===== src/rtl/cdb_arbiter_pkg.sv =====
// Shared FU result/CDB types and unit-count constants for the CDB arbiter.
// No logic; sizing of the request vector follows the unit counts below.
package cdb_arbiter_pkg;

  localparam int XLEN      = 32;
  localparam int ROB_IDX_W = 5;
  localparam int REG_IDX_W = 5;

  localparam int NUM_ALU_CMP_UNITS = 4;
  localparam int NUM_MULDIV_UNITS  = 0;
  localparam int NUM_LOAD_UNITS    = 0;

  localparam int NUM_CDB_REQ = NUM_ALU_CMP_UNITS + NUM_MULDIV_UNITS + NUM_LOAD_UNITS;
  localparam int NUM_CDB     = 2;

  typedef struct packed {
    logic [ROB_IDX_W-1:0] rob_idx;
    logic [REG_IDX_W-1:0] rd_addr;
    logic [XLEN-1:0]      rd_data;
  } fu_cdb_data_t;

  function automatic int wrap_inc(input int idx, input int n);
    return (idx + 1 >= n) ? 0 : idx + 1;
  endfunction

endpackage


===== src/rtl/cdb_arbiter_if.sv =====
// FU-result request side and CDB broadcast side of the arbiter.
// master = FUs/consumers, slave = arbiter.
interface cdb_arbiter_if
  import cdb_arbiter_pkg::*;
#(
  parameter int N_REQ   = cdb_arbiter_pkg::NUM_CDB_REQ,
  parameter int NUM_CDB = cdb_arbiter_pkg::NUM_CDB
) ();

  logic                branch_mispredict;
  logic [N_REQ-1:0]    fu_done;
  fu_cdb_data_t        fu_data [N_REQ];
  logic [N_REQ-1:0]    cdb_ack;
  logic [NUM_CDB-1:0]  cdb_valid;
  fu_cdb_data_t        cdb_data [NUM_CDB];

  modport master (
    output branch_mispredict, fu_done, fu_data,
    input  cdb_ack, cdb_valid, cdb_data
  );

  modport slave (
    input  branch_mispredict, fu_done, fu_data,
    output cdb_ack, cdb_valid, cdb_data
  );

endinterface


===== src/rtl/cdb_arbiter_picker.sv =====
// Combinational round-robin picker: first NUM_CDB requesters scanning from ptr_i,
// k-th winner on slot k; next pointer is one past the last winner (holds if none).
module rr_multi_picker
  import cdb_arbiter_pkg::*;
#(
  parameter int N_REQ   = 4,
  parameter int NUM_CDB = 2,
  localparam int PTR_W  = $clog2(N_REQ)
) (
  input  logic [N_REQ-1:0]   req_i,
  input  logic [PTR_W-1:0]   ptr_i,
  output logic [N_REQ-1:0]   grant_oh_o  [NUM_CDB],
  output logic [PTR_W-1:0]   grant_idx_o [NUM_CDB],
  output logic [NUM_CDB-1:0] grant_vld_o,
  output logic [PTR_W-1:0]   nxt_ptr_o
);

  always_comb begin
    int cnt;
    int idx;
    int last;
    for (int k = 0; k < NUM_CDB; k++) begin
      grant_oh_o[k]  = '0;
      grant_idx_o[k] = '0;
    end
    grant_vld_o = '0;
    nxt_ptr_o   = ptr_i;
    cnt         = 0;
    idx         = 0;
    last        = 0;
    for (int o = 0; o < N_REQ; o++) begin
      idx = int'(ptr_i) + o;
      if (idx >= N_REQ) begin
        idx = idx - N_REQ;
      end
      if (req_i[idx] && cnt < NUM_CDB) begin
        grant_oh_o[cnt][idx] = 1'b1;
        grant_idx_o[cnt]     = PTR_W'(idx);
        grant_vld_o[cnt]     = 1'b1;
        last                 = idx;
        cnt                  = cnt + 1;
      end
    end
    if (cnt > 0) begin
      nxt_ptr_o = PTR_W'(wrap_inc(last, N_REQ));
    end
  end

endmodule


===== src/rtl/cdb_arbiter.sv =====
// Round-robin CDB arbiter: combinational acks in cycle t, registered broadcast in t+1.
// No stall path; flush drops grants and clears broadcast valids.
module cdb_arbiter
  import cdb_arbiter_pkg::*;
#(
  parameter int N_REQ   = cdb_arbiter_pkg::NUM_CDB_REQ,
  parameter int NUM_CDB = cdb_arbiter_pkg::NUM_CDB
) (
  input logic          clk,
  input logic          rst,
  cdb_arbiter_if.slave cdb
);

  localparam int PTR_W = $clog2(N_REQ);

  logic [PTR_W-1:0]   rr_ptr_q, rr_ptr_d;
  logic [NUM_CDB-1:0] cdb_valid_q, cdb_valid_d;
  fu_cdb_data_t       cdb_data_q [NUM_CDB];
  fu_cdb_data_t       cdb_data_d [NUM_CDB];

  logic [N_REQ-1:0]   grant_oh  [NUM_CDB];
  logic [PTR_W-1:0]   grant_idx [NUM_CDB];
  logic [NUM_CDB-1:0] grant_vld;
  logic [PTR_W-1:0]   nxt_ptr;
  logic               grant_en;
  logic [N_REQ-1:0]   ack_c;

  rr_multi_picker #(
    .N_REQ   (N_REQ),
    .NUM_CDB (NUM_CDB)
  ) u_picker (
    .req_i       (cdb.fu_done),
    .ptr_i       (rr_ptr_q),
    .grant_oh_o  (grant_oh),
    .grant_idx_o (grant_idx),
    .grant_vld_o (grant_vld),
    .nxt_ptr_o   (nxt_ptr)
  );

  // Reset and flush both suppress the whole grant, including the pointer advance.
  assign grant_en = !rst && !cdb.branch_mispredict;

  always_comb begin
    ack_c = '0;
    if (grant_en) begin
      for (int k = 0; k < NUM_CDB; k++) begin
        ack_c = ack_c | grant_oh[k];
      end
    end
  end

  always_comb begin
    rr_ptr_d    = rr_ptr_q;
    cdb_valid_d = '0;
    cdb_data_d  = cdb_data_q;
    if (grant_en) begin
      rr_ptr_d = nxt_ptr;
      for (int k = 0; k < NUM_CDB; k++) begin
        if (grant_vld[k]) begin
          cdb_valid_d[k] = 1'b1;
          cdb_data_d[k]  = cdb.fu_data[grant_idx[k]];
        end
      end
    end
  end

  always_ff @(posedge clk or posedge rst) begin
    if (rst) begin
      rr_ptr_q    <= '0;
      cdb_valid_q <= '0;
      for (int k = 0; k < NUM_CDB; k++) begin
        cdb_data_q[k] <= '0;
      end
    end else begin
      rr_ptr_q    <= rr_ptr_d;
      cdb_valid_q <= cdb_valid_d;
      cdb_data_q  <= cdb_data_d;
    end
  end

  assign cdb.cdb_ack   = ack_c;
  assign cdb.cdb_valid = cdb_valid_q;
  assign cdb.cdb_data  = cdb_data_q;

endmodule


===== src/flat_wrapper.sv =====
// flat-port wrapper written by rule: the top's interface ports become plain ports
module cdb_arbiter_flat import cdb_arbiter_pkg::*;
#(
  parameter int N_REQ   = cdb_arbiter_pkg::NUM_CDB_REQ,
  parameter int NUM_CDB = cdb_arbiter_pkg::NUM_CDB
)
  (clk, rst, cdb_branch_mispredict, cdb_fu_done, cdb_fu_data, cdb_cdb_ack, cdb_cdb_valid, cdb_cdb_data);
  cdb_arbiter_if #(.N_REQ(N_REQ), .NUM_CDB(NUM_CDB)) cdb_i ();
  input logic clk;
  input logic rst;
  input wire logic [$bits(cdb_i.branch_mispredict)-1:0] cdb_branch_mispredict;
  input wire logic [$bits(cdb_i.fu_done)-1:0] cdb_fu_done;
  input wire logic [$bits(cdb_i.fu_data)-1:0] cdb_fu_data;
  output wire logic [$bits(cdb_i.cdb_ack)-1:0] cdb_cdb_ack;
  output wire logic [$bits(cdb_i.cdb_valid)-1:0] cdb_cdb_valid;
  output wire logic [$bits(cdb_i.cdb_data)-1:0] cdb_cdb_data;
  assign cdb_i.branch_mispredict = cdb_branch_mispredict;
  assign cdb_i.fu_done = cdb_fu_done;
  assign cdb_i.fu_data = {>>{cdb_fu_data}};
  assign cdb_cdb_ack = cdb_i.cdb_ack;
  assign cdb_cdb_valid = cdb_i.cdb_valid;
  assign cdb_cdb_data = {>>{cdb_i.cdb_data}};
  cdb_arbiter #(.N_REQ(N_REQ), .NUM_CDB(NUM_CDB)) u_core (.clk(clk), .rst(rst), .cdb(cdb_i));
endmodule

===== config.mk =====
export PLATFORM = asap7
export DESIGN_NAME = cdb_arbiter_flat
export DESIGN_NICKNAME = d
export VERILOG_FILES = /design/src/rtl/cdb_arbiter_pkg.sv /design/src/rtl/cdb_arbiter_if.sv /design/src/rtl/cdb_arbiter_picker.sv /design/src/rtl/cdb_arbiter.sv /design/src/flat_wrapper.sv
export SDC_FILE = /design/constraint.sdc
export NUM_CORES = 1
export LEC_CHECK = 0
export BUFFER_PORTS_ARGS = -buffer_cell BUFx4_ASAP7_75t_R
export CORE_MARGIN = 1
export CORE_UTILIZATION = 58
export CORNER = BC
export DETAILED_ROUTE_END_ITERATION = 6
export PLACE_DENSITY = 0.88
export SLEW_MARGIN = 40
export SYNTH_ARGS = -nofsm -noshare
export SYNTH_HDL_FRONTEND = slang
export SYNTH_SLANG_ARGS = --single-unit

===== constraint.sdc =====
# times in ps, capacitances in fF
create_clock -name clk -period 360 [get_ports clk]
set_input_delay 36 -clock clk [delete_from_list [all_inputs] [get_ports clk]]
set_output_delay 36 -clock clk [all_outputs]
set_load 1 [all_outputs]

===== asap7_excerpts/config.mk =====
# Some lines of asap7/config.mk
# A value set with ?= is a default, which the design's own settings replace.
export DONT_USE_CELLS          = *x1p*_ASAP7* *xp*_ASAP7*
export DONT_USE_CELLS          += SDF* ICG*
export MIN_ROUTING_LAYER       ?= M2
export MIN_CLK_ROUTING_LAYER   ?= M4
export MAX_ROUTING_LAYER       ?= M7

===== asap7_excerpts/tech.lef =====
# Some lines of asap7/lef/asap7_tech_1x_201209.lef
LAYER M2
  TYPE ROUTING ;
  DIRECTION HORIZONTAL ;
  WIDTH 0.018 ;
  PITCH 0.045 0.036 ;
END M2
LAYER M3
  TYPE ROUTING ;
  DIRECTION VERTICAL ;
  PITCH 0.036 ;
  WIDTH 0.018 ;
END M3
LAYER M4
  TYPE ROUTING ;
  DIRECTION HORIZONTAL ;
  PITCH 0.048 ;
  WIDTH 0.024 ;
END M4
LAYER M5
  TYPE ROUTING ;
  DIRECTION VERTICAL ;
  PITCH 0.048 ;
  WIDTH 0.024 ;
END M5
LAYER M6
  TYPE ROUTING ;
  DIRECTION HORIZONTAL ;
  PITCH 0.064 ;
  WIDTH 0.032 ;
END M6
LAYER M7
  TYPE ROUTING ;
  DIRECTION VERTICAL ;
  PITCH 0.064 ;
  WIDTH 0.032 ;
  TYPE ROUTING ;
  DIRECTION VERTICAL ;
END M7
# Some lines of asap7/lef/asap7sc7p5t_28_R_1x_220121a.lef
SITE asap7sc7p5t
  CLASS CORE ;
  SIZE 0.054 BY 0.270 ;
END asap7sc7p5t

===== asap7_excerpts/setRC.tcl =====
# Some lines of asap7/setRC.tcl
# kohm/um and fF/um, for estimates until the routed wires are extracted.
set_layer_rc -layer M2 -resistance 4.62311E-02 -capacitance 1.84542E-01
set_layer_rc -layer M3 -resistance 3.63251E-02 -capacitance 1.53955E-01
set_layer_rc -layer M4 -resistance 2.03083E-02 -capacitance 1.89434E-01
set_layer_rc -layer M5 -resistance 1.93005E-02 -capacitance 1.71593E-01
set_layer_rc -layer M6 -resistance 1.18619E-02 -capacitance 1.76146E-01
set_layer_rc -layer M7 -resistance 1.25311E-02 -capacitance 1.47030E-01
set_wire_rc -signal -resistance 3.23151E-02 -capacitance 1.73323E-01
set_wire_rc -clock -resistance 5.13971E-02 -capacitance 1.44549E-01

===== asap7_excerpts/cells.lib =====
/* Excerpt of the cell library that the flow read, with its values unchanged. Cells: for some kinds
   of gate, the type with the most instances after synthesis of the first run. Some cells of the
   worst setup path after synthesis of the first run are included. Delay tables are given for some
   arcs of that path. Further tables are examples, with their first few index points only. All files
   have the units and conditions of the first. Other cells, attributes and tables are omitted. */
/* asap7/lib/NLDM/asap7sc7p5t_AO_RVT_FF_nldm_211120.lib.gz */
library (asap7sc7p5t_AO_RVT_FF_nldm_211120) {
  delay_model : table_lookup;
  capacitive_load_unit (1,ff);
  leakage_power_unit : "1pW";
  time_unit : "1ps";
  voltage_unit : "1V";
  input_threshold_pct_fall : 50;
  input_threshold_pct_rise : 50;
  nom_temperature : 0;
  nom_voltage : 0.77;
  output_threshold_pct_fall : 50;
  output_threshold_pct_rise : 50;
  slew_lower_threshold_pct_fall : 10;
  slew_lower_threshold_pct_rise : 10;
  slew_upper_threshold_pct_fall : 90;
  slew_upper_threshold_pct_rise : 90;
  operating_conditions (PVT_0P77V_0C) {
    process : 1;
    temperature : 0;
    voltage : 0.77;
  }
  power_lut_template (power_template_7x7_x1) {
    variable_1 : input_transition_time;
    variable_2 : total_output_net_capacitance;
  }
  cell (AO21x1_ASAP7_75t_R) {
    area : 0.08748;
    leakage_power () {
      value : 82.0151;
    }
    pin (Y) {
      direction : output;
      function : "(A1 * A2) + (B)";
      internal_power () {
        related_pin : "B";
        when : "(!A1 * !A2)";
        rise_power (power_template_7x7_x1) {
          index_1 ("5, 10");
          index_2 ("0.72, 1.44, 2.88");
          values ( \
            "0.124563, 0.130423, 0.135505", \
            "0.118582, 0.123404, 0.128664" \
          );
        }
      }
    }
    pin (A1) {
      direction : input;
      capacitance : 0.620008;
      rise_capacitance : 0.620008;
      fall_capacitance : 0.611597;
    }
    pin (A2) {
      direction : input;
      capacitance : 0.634173;
      rise_capacitance : 0.634173;
      fall_capacitance : 0.634001;
    }
    pin (B) {
      direction : input;
      capacitance : 0.634463;
      rise_capacitance : 0.626818;
      fall_capacitance : 0.634463;
    }
  }
}
/* asap7/lib/NLDM/asap7sc7p5t_INVBUF_RVT_FF_nldm_220122.lib.gz */
library (asap7sc7p5t_INVBUF_RVT_FF_nldm_211120) {
  cell (INVx1_ASAP7_75t_R) {
    area : 0.04374;
    leakage_power () {
      value : 32.6162;
    }
    pin (Y) {
      direction : output;
      function : "!A";
    }
    pin (A) {
      direction : input;
      capacitance : 0.683716;
      rise_capacitance : 0.683678;
      fall_capacitance : 0.683716;
    }
  }
}
/* asap7/lib/NLDM/asap7sc7p5t_SIMPLE_RVT_FF_nldm_211120.lib.gz */
library (asap7sc7p5t_SIMPLE_RVT_FF_nldm_250407) {
  lu_table_template (delay_template_7x7) {
    variable_1 : input_net_transition;
    variable_2 : total_output_net_capacitance;
  }
  cell (AND2x2_ASAP7_75t_R) {
    area : 0.08748;
    cell_leakage_power : 91.3895;
    leakage_power () {
      value : 91.3895;
    }
    pin (Y) {
      direction : output;
      function : "(A * B)";
      timing () {
        related_pin : "A";
        timing_sense : positive_unate;
        timing_type : combinational;
        cell_fall (delay_template_7x7) {
          index_1 ("5, 10, 20, 40, 80, 160, 320");
          index_2 ("1.44, 2.88, 5.76, 11.52, 23.04, 46.08, 92.16");
          values ( \
            "14.7889, 17.0451, 20.8803, 27.86, 41.3652, 68.1907, 121.715", \
            "16.4898, 18.7461, 22.5859, 29.5735, 43.0813, 69.8785, 123.438", \
            "19.8157, 22.0731, 25.917, 32.9184, 46.4411, 73.2667, 126.787", \
            "25.0816, 27.4386, 31.3662, 38.4146, 51.9648, 78.7589, 132.277", \
            "32.54, 35.0937, 39.1746, 46.3279, 59.9448, 86.7175, 140.217", \
            "43.3031, 46.1448, 50.5439, 57.8752, 71.442, 98.2539, 151.8", \
            "59.4116, 62.6412, 67.507, 75.2738, 89.032, 115.719, 169.205" \
          );
        }
      }
    }
    pin (A) {
      direction : input;
      capacitance : 0.565527;
      rise_capacitance : 0.565527;
      fall_capacitance : 0.554236;
    }
    pin (B) {
      direction : input;
      capacitance : 0.577011;
      rise_capacitance : 0.576139;
      fall_capacitance : 0.577011;
    }
  }
}
/* asap7/lib/NLDM/asap7sc7p5t_SEQ_RVT_FF_nldm_220123.lib */
library (asap7sc7p5t_SEQ_RVT_FF_nldm_220123) {
  lu_table_template (delay_template_7x7) {
    variable_1 : input_net_transition;
    variable_2 : total_output_net_capacitance;
  }
  power_lut_template (passive_power_template_7x1) {
    variable_1 : input_transition_time;
  }
  cell (DFFASRHQNx1_ASAP7_75t_R) {
    area : 0.37908;
    leakage_power () {
      value : 190.671;
    }
    pin (QN) {
      direction : output;
      function : "IQN";
      timing () {
        related_pin : "CLK";
        timing_sense : non_unate;
        timing_type : rising_edge;
        cell_fall (delay_template_7x7) {
          index_1 ("5, 10, 20, 40, 80, 160, 320");
          index_2 ("0.72, 1.44, 2.88, 5.76, 11.52, 23.04, 46.08");
          values ( \
            "36.5224, 40.4407, 46.7566, 56.3899, 71.9257, 99.6584, 153.253", \
            "38.0546, 41.9779, 48.2945, 57.9249, 73.4601, 101.169, 154.744", \
            "40.8568, 44.7739, 51.0991, 60.73, 76.2625, 103.966, 157.508", \
            "45.0069, 48.9207, 55.2367, 64.8754, 80.4174, 108.155, 161.747", \
            "50.5199, 54.4289, 60.7485, 70.3828, 85.9414, 113.695, 167.257", \
            "57.7569, 61.6462, 67.9493, 77.5765, 93.1119, 120.851, 174.49", \
            "66.8251, 70.6945, 76.9778, 86.5942, 102.135, 129.85, 183.41" \
          );
        }
      }
    }
    pin (CLK) {
      direction : input;
      capacitance : 0.503152;
      rise_capacitance : 0.503152;
      fall_capacitance : 0.502958;
      internal_power () {
        when : "(!D * !RESETN * !SETN * !QN)";
        rise_power (passive_power_template_7x1) {
          index_1 ("5, 10");
          values ( \
            "0.3345, 0.32966" \
          );
        }
      }
    }
    pin (D) {
      direction : input;
      capacitance : 0.623429;
      rise_capacitance : 0.623429;
      fall_capacitance : 0.620511;
    }
    pin (RESETN) {
      direction : input;
      capacitance : 0.802909;
      rise_capacitance : 0.802909;
      fall_capacitance : 0.800303;
    }
    pin (SETN) {
      direction : input;
      capacitance : 1.16446;
      rise_capacitance : 1.16211;
      fall_capacitance : 1.16446;
    }
    ff (IQN,IQNN) {
      clear : "!SETN";
      clocked_on : "CLK";
      next_state : "!D";
      preset : "!RESETN";
    }
  }
}

=== Cells and area after synthesis of the first run, for the excerpt's cell types ===
{| class="wikitable"
|+ Cells by type
! cell !! number !! area of all instances (sq um)
|-
| AO21x1 || 141 || 12.335
|-
| AND2x2 || 134 || 11.722
|-
| INVx1 || 95 || 4.155
|-
| DFFASRHQNx1 || 88 || 33.359
|-
| other types (26) || 447 || 51.424
|-
| all cells || 905 || 112.995
|}

=== Cell delays on the worst setup path before layout of the first run ===
OpenSTA, ideal clock, no wires.

* Path kind: register to register
* Launch clock arrival: 0.0 ps

{| class="wikitable"
|+ Arcs
! cell !! arc !! transitions !! input slew (ps) !! fanout !! load (fF) !! arc delay (ps)
|-
| DFFASRHQNx1 || CLK to QN || rise to fall || 0.0 || 1 || 1.33 || 38.3
|-
| BUFx6f || A to Y || fall to fall || 18.3 || 10 || 6.93 || 18.1
|-
| AND2x2 || A to Y || fall to fall || 9.6 || 2 || 1.15 || 15.9
|-
| AO32x1 || A3 to Y || fall to fall || 6.6 || 1 || 1.33 || 24.3
|-
| AOI22x1 || A2 to Y || fall to rise || 11.7 || 2 || 1.64 || 12.7
|-
| OA31x2 || B1 to Y || rise to rise || 21.2 || 3 || 2.49 || 26.4
|-
| BUFx6f || A to Y || rise to rise || 12.9 || 10 || 10.30 || 17.5
|-
| BUFx6f || A to Y || rise to rise || 13.8 || 10 || 5.76 || 15.4
|-
| AND2x2 || B to Y || rise to rise || 9.3 || 1 || 0.63 || 14.4
|-
| AO21x1 || B to Y || rise to rise || 6.1 || 1 || 0.49 || 10.0
|-
| AO221x2 || A2 to Y || rise to rise || 6.7 || 1 || 0.62 || 22.4
|}

* Arrival time: 215.3 ps
* Required time: 345.2 ps
* Path slack: 129.9 ps

==> results of run 1 <==
layer usage:
metal  vias up  routed length, um  track usage, %
M7           -                  0               0
M6           0                  0               0
M5           0                184            4.87
M2        5253                982            34.2
M4         194                490            4.29
M3        1033               1500            29.9
M1        3679                  -               -
cell type report:
| class | instances | area, um^2 | area share (%) |
|---|---|---|---|
| multi-input combinational | 625 | 67.3 | 47.1 |
| sequential | 88 | 33.4 | 23.3 |
| tie | 88 | 3.85 | 2.69 |
| tap | 102 | 2.97 | 2.08 |
| inverter | 96 | 4.24 | 2.97 |
| clock buffer | 14 | 1.76 | 1.23 |
| clock inverter | 1 | 0.0875 | 0.0612 |
| timing repair buffer | 285 | 29.3 | 20.5 |
per-stage QoR:
stage,util [%],hold WS [ps],total power [mW],setup slack (ps),std cells
floorplan,-,47.5,1.65,130,992
global placement,73.8,48.4,2.00,54.1,1284
detailed placement,73.8,48.5,2.01,50.2,1284
CTS,74.8,15.1,2.26,47.8,1299
global route,74.8,14.3,2.33,19.3,1299
finish,74.8,15.6,2.26,9.15,1299
worst reg2reg max path, stage delays in order (launching register included):
cell	delay, ps
DFFASRHQNx1_ASAP7_75t_R	71
INVx1_ASAP7_75t_R	43
AO21x1_ASAP7_75t_R	53
OAI21x1_ASAP7_75t_R	19
BUFx6f_ASAP7_75t_R	28
AOI211x1_ASAP7_75t_R	91
AO21x1_ASAP7_75t_R	23
AOI21x1_ASAP7_75t_R	10
Yosys cell counts, drive strengths merged:
cell       number  area [um^2]
OA31            1        0.219
OR2             1       0.0875
XNOR2           1        0.160
AO32            4        0.467
OAI21           4        0.467
INV            96         4.21
NOR2           45         3.94
AO221          44         6.68
AND3            5        0.437
AO22            2        0.262
TIEHI           1       0.0437
AOI211         42         7.35
NAND2           8        0.700
AO21          141         12.3
XOR2            2        0.321
OA21            9        0.919
AOI21          84         9.80
MAJ             3        0.394
DFFASRHQN      88         33.4
AND4            1        0.102
AOI22           2        0.292
OR3             4        0.350
BUF            95         8.12
OA211          88         10.3
AND2          134         11.7
kinds of logic after synthesis:
| family | Yosys count | synth area share (%) |
|---|---|---|
| flip-flops | 88 | 29.5 |
| AO/OA/AOI/OAI | 421 | 43.4 |
| buffers and inverters | 191 | 10.9 |
| adder cells (fa/ha/maj) | 3 | 0.348 |
| other | 1 | 0.0387 |
| AND/OR/NAND/NOR | 198 | 15.3 |
| XOR/XNOR | 3 | 0.426 |
state kept, by name, summed over array words and instances, names as in the netlist:
name and count:
u_core.cdb.cdb_data 84, u_core.cdb.cdb_valid 2, u_core.rr_ptr_q 2
how the worst max path moves through the flow:
stage                     slack, ps                       to  cells past startpoint
after CTS                        48  u_core.cdb.cdb_data[65]                      7
after detailed placement         50  u_core.cdb.cdb_data[67]                      7
after global placement           54  u_core.cdb.cdb_data[71]                      7
after floorplan                 130  u_core.cdb.cdb_data[22]                     10
final                             9  u_core.cdb.cdb_data[79]                      7
after global routing             19  u_core.cdb.cdb_data[77]                      7
power groups by stage:
stage                     sequential (mW)  clock [mW]  combinational [mW]
final                               0.631       0.254                1.38
after global routing                0.639       0.264                1.43
after CTS                           0.631       0.254                1.37
after detailed placement            0.640           0                1.37
after global placement              0.639           0                1.36
after floorplan                     0.622           0                1.03
==> metrics.txt, run 1 <==
# TYPE chip_impl_metric gauge
chip_impl_metric{name="cts-resized-gates",unit=""} 0
chip_impl_metric{name="synth_cells",unit=""} 905
chip_impl_metric{name="drive_above_1_share",unit="%"} 46.9
chip_impl_info{name="critical_path_class",value="flop to flop"} 1
chip_impl_metric{name="rrSetupSlack",unit="ps"} 9
chip_impl_metric{name="p_sw",unit="mW"} 0.846
chip_impl_metric{name="timing.final.setup_violations",unit=""} 0
chip_impl_metric{name="postSynthRegisterBits",unit=""} 88
chip_impl_metric{name="nFillCells",unit=""} 1039
chip_impl_metric{name="worst_ep_required_time",unit="ps"} 396
chip_impl_metric{name="pin_count_of_the_biggest_net_entering_global_routing",unit=""} 85
chip_impl_metric{name="postCtsSetupRepairBufs",unit=""} 0
chip_impl_metric{name="synth.avg_cell_area",unit="um^2"} 0.125
chip_impl_metric{name="post-dp-hpwl",unit="um"} 2210
chip_impl_metric{name="intPower",unit="mW"} 1.42
chip_impl_metric{name="die_area",unit="um^2"} 255
chip_impl_metric{name="syn2layout_area_growth",unit="%"} 26.5
chip_impl_metric{name="detailedRoute.firstIterationViolations",unit=""} 377
chip_impl_metric{name="fmax",unit="MHz"} 2850
chip_impl_info{name="path_cells",value="INVx1 -> AO21x1 -> OAI21x1 -> BUFx6f -> AOI211x1 -> AO21x1 -> AOI21x1"} 1
chip_impl_metric{name="finalWeightedCongestion",unit=""} 0.576
chip_impl_metric{name="synth-warning-count",unit=""} 1
chip_impl_metric{name="antenna_cells",unit=""} 0
chip_impl_metric{name="power.combinational.fraction",unit="%"} 60.9
chip_impl_metric{name="fin_nets",unit=""} 1368
chip_impl_metric{name="path_clk_slew",unit="ps"} 22
chip_impl_metric{name="portion_of_total_power_attributed_to_the_clock_network",unit="%"} 11.2
chip_impl_metric{name="worst_path_largest_cell_delay",unit="ps"} 71
chip_impl_metric{name="globalRouteOverflowTotal",unit=""} 0
chip_impl_metric{name="ff2ff_path_depth",unit=""} 7
chip_impl_info{name="mostFrequentLayoutCells",value="BUFx4_ASAP7_75t_R (273), AO21x1_ASAP7_75t_R (141), AND2x2_ASAP7_75t_R (134)"} 1
chip_impl_metric{name="final.setup.tns",unit="ps"} 0
chip_impl_info{name="critical-path-top-cell-by-count",value="AO21x1_ASAP7_75t_R"} 1
chip_impl_metric{name="seq_area_frac_synth",unit="%"} 29.5
chip_impl_info{name="reg2reg_from",value="u_core.rr_ptr_q[1]"} 1
chip_impl_metric{name="post_detailed_route_via_to_cell_ratio",unit=""} 7.82
chip_impl_metric{name="drt.antenna.violating_nets",unit=""} 0
chip_impl_info{name="critPathSlowestCell",value="DFFASRHQNx1_ASAP7_75t_R"} 1
chip_impl_metric{name="ctsHtreeMaxLevel",unit=""} 3
chip_impl_metric{name="clkLatencyLatePin",unit="ps"} 48
chip_impl_metric{name="core_region_area",unit="um^2"} 191
chip_impl_info{name="most_common_cell_after_layout_fill_and_taps_aside",value="BUFx4_ASAP7_75t_R"} 1
chip_impl_metric{name="ctsHoldBuffers",unit=""} 0
chip_impl_info{name="startpoint",value="u_core.rr_ptr_q[1]"} 1
chip_impl_metric{name="rows",unit=""} 51
chip_impl_metric{name="timing.final.max_slew_violations",unit=""} 0
chip_impl_metric{name="layout.cell_area.non_filler",unit="um^2"} 143
chip_impl_metric{name="switching_share",unit="%"} 37.4
chip_impl_metric{name="top_level_ports",unit=""} 265
chip_impl_metric{name="final_count_of_hold_timing_violations",unit=""} 0
chip_impl_info{name="tritoncts_clock_tree",value="done"} 1
chip_impl_metric{name="p_per_area",unit="mW/mm^2"} 15800
chip_impl_metric{name="grt_first_pass_wirelength",unit="um"} 4840
chip_impl_metric{name="leakagePower",unit="nW"} 76.7
chip_impl_metric{name="initial_utilization",unit="%"} 59.1
chip_impl_info{name="holdCritStartpoint",value="cdb_fu_data[106]"} 1
chip_impl_metric{name="routed_wl",unit="um"} 3150
chip_impl_metric{name="critical_path_buf_inv_count",unit=""} 2
chip_impl_metric{name="worst-slew-pin-transition",unit="ps"} 180
chip_impl_metric{name="grt_pass1_vias",unit=""} 9465
chip_impl_metric{name="cts.path.max_buffers",unit=""} 2
chip_impl_metric{name="crit_path_time_final",unit="ps"} 351
chip_impl_metric{name="cp_max_fo",unit=""} 62
chip_impl_info{name="crit_path_start_kind",value="flop"} 1
chip_impl_metric{name="route.detailed.wl_per_inst",unit="um"} 2.43
chip_impl_info{name="hold_class",value="primary input to flop"} 1
chip_impl_metric{name="number_of_cts_inserted_buffers",unit=""} 9
chip_impl_metric{name="whs_path_depth",unit=""} 4
chip_impl_metric{name="maxCapViolCount",unit=""} 0
chip_impl_metric{name="overall_die_width",unit="um"} 16.0
chip_impl_info{name="holdPathEnd",value="u_core.cdb.cdb_data[64]"} 1
chip_impl_metric{name="clock_sinks",unit=""} 88
chip_impl_metric{name="post-route-period-util",unit="%"} 97.5
chip_impl_metric{name="syn-cell-area",unit="um^2"} 113
chip_impl_metric{name="maxSlewHeadroom",unit="%"} 43.8
chip_impl_info{name="type_of_destination_of_the_critical_path",value="flop"} 1
chip_impl_metric{name="drt_drc_violations_left",unit=""} 0
chip_impl_metric{name="vdd_drop_max",unit="mV"} 4.27
chip_impl_metric{name="post_synth_num_cell_types",unit=""} 30
chip_impl_metric{name="via_count",unit=""} 10159
chip_impl_metric{name="die_y",unit="um"} 16.0
chip_impl_info{name="rsz0062_at_grt",value="no"} 1
chip_impl_info{name="category_of_cells_accounting_for_the_largest_share_of_critical_path_delay",value="compound AO/OA/AOI/OAI gates"} 1
chip_impl_metric{name="port_buffers",unit=""} 264
chip_impl_metric{name="finClkSkew",unit="ps"} 2.57
chip_impl_metric{name="grt_usage",unit="%"} 15.0
chip_impl_info{name="cts_root_buffer",value="BUFx4_ASAP7_75t_R"} 1
chip_impl_metric{name="drtPass1Iterations",unit=""} 5
chip_impl_info{name="reg2reg_to",value="u_core.cdb.cdb_data[79]"} 1
chip_impl_info{name="outcome",value="completed"} 1
chip_impl_metric{name="critical_path_arrival",unit="ps"} 387
chip_impl_metric{name="post_dp_cell_area",unit="um^2"} 141
chip_impl_metric{name="p_seq_share",unit="%"} 27.9
Power figures use the tool's default switching activity.
==> run 2: changes to the inputs <==
--- a/config.mk
+++ b/config.mk
@@ -10,6 +10,7 @@
 export CORE_UTILIZATION = 58
 export CORNER = BC
 export DETAILED_ROUTE_END_ITERATION = 6
+export MAX_ROUTING_LAYER = M5
 export PLACE_DENSITY = 0.88
 export SLEW_MARGIN = 40
 export SYNTH_ARGS = -nofsm -noshare
==> run 2 against run 1 <==
Net effect:
- fmax rose by 0.80%
- die area unchanged
- hold slack hardly changed
- routed wire length down 0.57%
- combinational power about the same
- utilization about the same
- via count increased by 0.27%
- sequential share of layout area about the same
- sequential cell count unchanged
- largest power group unchanged
- clock skew up 0.87 ps
- first-iteration DRC count decreased by 3.2%
==> metrics.txt, run 2 (synthesis results as in run 1) <==
# TYPE chip_impl_metric gauge
chip_impl_info{name="outcome",value="completed"} 1
chip_impl_metric{name="drtPass1Iterations",unit=""} 4
chip_impl_metric{name="ctsHoldBuffers",unit=""} 0
chip_impl_metric{name="crit_path_time_final",unit="ps"} 348
chip_impl_metric{name="largest_reg_flops",unit=""} 84
chip_impl_metric{name="grt_usage",unit="%"} 19.5
chip_impl_metric{name="rows",unit=""} 51
chip_impl_metric{name="ctsHtreeMaxLevel",unit=""} 3
chip_impl_metric{name="holdWs",unit="ps"} 15.6
chip_impl_info{name="tritoncts_clock_tree",value="done"} 1
chip_impl_metric{name="post-dp-hpwl",unit="um"} 2220
chip_impl_metric{name="cts-resized-gates",unit=""} 0
chip_impl_metric{name="via_count",unit=""} 10186
chip_impl_metric{name="clock_sinks",unit=""} 88
chip_impl_metric{name="multiInputGateArea",unit="um^2"} 67.3
chip_impl_metric{name="cp_max_fo",unit=""} 62
chip_impl_info{name="reg2reg_to",value="u_core.cdb.cdb_data[63]"} 1
chip_impl_metric{name="postCtsSetupRepairBufs",unit=""} 0
chip_impl_metric{name="finClkSkew",unit="ps"} 3.44
chip_impl_metric{name="whs_path_depth",unit=""} 4
chip_impl_metric{name="drt_drc_violations_left",unit=""} 0
chip_impl_metric{name="initial_utilization",unit="%"} 59.1
chip_impl_metric{name="fmax",unit="MHz"} 2870
chip_impl_metric{name="finalWeightedCongestion",unit=""} 0.630
chip_impl_metric{name="switching_share",unit="%"} 37.8
chip_impl_info{name="holdPathEnd",value="u_core.cdb.cdb_data[54]"} 1
chip_impl_metric{name="maxCapViolCount",unit=""} 0
chip_impl_metric{name="timing.final.max_slew_violations",unit=""} 0
chip_impl_info{name="reg2reg_from",value="u_core.rr_ptr_q[1]"} 1
chip_impl_metric{name="top_level_ports",unit=""} 265
chip_impl_metric{name="maxSlewHeadroom",unit="%"} 48.8
chip_impl_metric{name="drive_above_1_share",unit="%"} 46.9
chip_impl_metric{name="postLayoutCoreUtil",unit="%"} 74.8
chip_impl_metric{name="clkLatencyLatePin",unit="ps"} 49
chip_impl_metric{name="p_per_area",unit="mW/mm^2"} 15900
chip_impl_metric{name="worst_ep_required_time",unit="ps"} 395
chip_impl_metric{name="antenna_cells",unit=""} 0
chip_impl_metric{name="leakagePower",unit="nW"} 76.8
chip_impl_metric{name="final_total_power",unit="mW"} 2.27
chip_impl_metric{name="worst-slew-pin-transition",unit="ps"} 164
chip_impl_metric{name="grt_first_pass_wirelength",unit="um"} 4860
chip_impl_metric{name="timing.final.setup_violations",unit=""} 0
chip_impl_metric{name="detailedRoute.firstIterationViolations",unit=""} 365
chip_impl_info{name="top_usage_layer",value="M2"} 1
chip_impl_info{name="crit_path_start_kind",value="flop"} 1
chip_impl_info{name="holdCritStartpoint",value="cdb_fu_data[96]"} 1
chip_impl_metric{name="layout.cell_area.non_filler",unit="um^2"} 143
chip_impl_metric{name="p_seq_share",unit="%"} 27.8
chip_impl_metric{name="grt_use_m2",unit="%"} 35.2
chip_impl_metric{name="final.setup.tns",unit="ps"} 0
chip_impl_metric{name="post_dp_cell_area",unit="um^2"} 141
chip_impl_metric{name="seq_area",unit="um^2"} 33.4
chip_impl_metric{name="globalRouteOverflowTotal",unit=""} 0
chip_impl_metric{name="number_of_cts_inserted_buffers",unit=""} 9
chip_impl_metric{name="grt_pass1_vias",unit=""} 9453
chip_impl_metric{name="portion_of_total_power_attributed_to_the_clock_network",unit="%"} 11.7
chip_impl_metric{name="fin_nets",unit=""} 1367
chip_impl_metric{name="rrSetupSlack",unit="ps"} 12
chip_impl_metric{name="path_clk_slew",unit="ps"} 22
chip_impl_metric{name="cts.path.max_buffers",unit=""} 2
chip_impl_metric{name="drt.antenna.violating_nets",unit=""} 0
chip_impl_metric{name="critical_path_arrival",unit="ps"} 383
chip_impl_metric{name="route.detailed.wl_per_inst",unit="um"} 2.41
chip_impl_info{name="rsz0062_at_grt",value="no"} 1
chip_impl_metric{name="die_area",unit="um^2"} 255
chip_impl_info{name="critical_path_class",value="flop to flop"} 1
chip_impl_metric{name="ff2ff_path_depth",unit=""} 7
chip_impl_info{name="type_of_destination_of_the_critical_path",value="flop"} 1
chip_impl_metric{name="syn2layout_area_growth",unit="%"} 26.5
chip_impl_metric{name="grt_use_m3",unit="%"} 29.1
chip_impl_metric{name="port_buffers",unit=""} 264
chip_impl_info{name="cts_root_buffer",value="BUFx4_ASAP7_75t_R"} 1
chip_impl_metric{name="vdd_drop_max",unit="mV"} 3.89
chip_impl_metric{name="power.combinational.fraction",unit="%"} 60.5
chip_impl_metric{name="intPower",unit="mW"} 1.41
chip_impl_metric{name="routed_wl",unit="um"} 3130
chip_impl_info{name="mostFrequentLayoutCells",value="BUFx4_ASAP7_75t_R (273), AO21x1_ASAP7_75t_R (141), AND2x2_ASAP7_75t_R (134)"} 1
chip_impl_info{name="most_common_cell_after_layout_fill_and_taps_aside",value="BUFx4_ASAP7_75t_R"} 1
chip_impl_metric{name="grt_util_m4",unit="%"} 3.01
chip_impl_metric{name="nFillCells",unit=""} 1024
chip_impl_metric{name="post-route-period-util",unit="%"} 96.7
chip_impl_metric{name="final_count_of_hold_timing_violations",unit=""} 0
chip_impl_metric{name="overall_die_width",unit="um"} 16.0
chip_impl_metric{name="pin_count_of_the_biggest_net_entering_global_routing",unit=""} 85
chip_impl_info{name="hold_class",value="primary input to flop"} 1
chip_impl_metric{name="post_detailed_route_via_to_cell_ratio",unit=""} 7.84
chip_impl_metric{name="p_sw",unit="mW"} 0.858
chip_impl_metric{name="core_region_area",unit="um^2"} 191
chip_impl_metric{name="die_y",unit="um"} 16.0
[run 2: changes by cell type in the layout (fill, tap and decap cells not counted), sizes merged]
cell and change:
BUF -3, INV +3
[run 2: routing by layer]
| metal | routed length, um | part of all wire, % | vias up |
|---|---|---|---|
| M6 | 0 | 0 | 0 |
| M2 | 1020 | 33 | 5362 |
| M7 | 0 | 0 | - |
| M3 | 1470 | 47 | 959 |
| M5 | 222 | 7.1 | 0 |
| M4 | 417 | 13 | 187 |
| M1 | - | - | 3678 |
[run 2: through the flow]
step / std cells / worst slack [ps]
6_report: 1299 / 11.9
3_5_place_dp: 1283 / 52.6
5_1_grt: 1299 / 9.32
2_1_floorplan: 992 / 130
3_3_place_gp: 1283 / 55.5
4_1_cts: 1299 / 49.1
[run 2: worst max-delay path by stage]
| stage | to | start | depth (start not counted) |
|---|---|---|---|
| 2_1_floorplan | u_core.cdb.cdb_data[22] | u_core.rr_ptr_q[1] | 10 |
| 3_3_place_gp | u_core.cdb.cdb_data[71] | u_core.rr_ptr_q[1] | 7 |
| 3_5_place_dp | u_core.cdb.cdb_data[53] | u_core.rr_ptr_q[1] | 7 |
| 4_1_cts | u_core.cdb.cdb_data[61] | u_core.rr_ptr_q[1] | 7 |
| 5_1_grt | u_core.cdb.cdb_data[63] | u_core.rr_ptr_q[1] | 7 |
| 6_report | u_core.cdb.cdb_data[63] | u_core.rr_ptr_q[1] | 7 |
[run 2: worst max-delay path, stage by stage, from the launching register on]
cell	delay, ps
DFFASRHQNx1_ASAP7_75t_R	71
INVx1_ASAP7_75t_R	43
AO21x1_ASAP7_75t_R	53
OAI21x1_ASAP7_75t_R	18
BUFx6f_ASAP7_75t_R	32
AOI211x1_ASAP7_75t_R	37
AO21x1_ASAP7_75t_R	23
AOI21x1_ASAP7_75t_R	9
[run 2: power by group through the flow]
| stage | combinational [mW] | clock, mW | sequential (mW) |
|---|---|---|---|
| 2_1_floorplan | 1.03 | 0 | 0.622 |
| 6_report | 1.37 | 0.266 | 0.632 |
| 4_1_cts | 1.37 | 0.264 | 0.630 |
| 5_1_grt | 1.43 | 0.276 | 0.639 |
| 3_5_place_dp | 1.37 | 0 | 0.640 |
| 3_3_place_gp | 1.35 | 0 | 0.639 |
[run 2: area by class of cell]
cell class                 instances  share of cell area, %
multi-input combinational        625                   47.1
tie                               88                   2.69
clock inverter                     4                  0.265
timing repair buffer             284                   20.4
clock buffer                      12                   1.13
tap                              102                   2.08
inverter                          96                   2.97
sequential                        88                   23.3
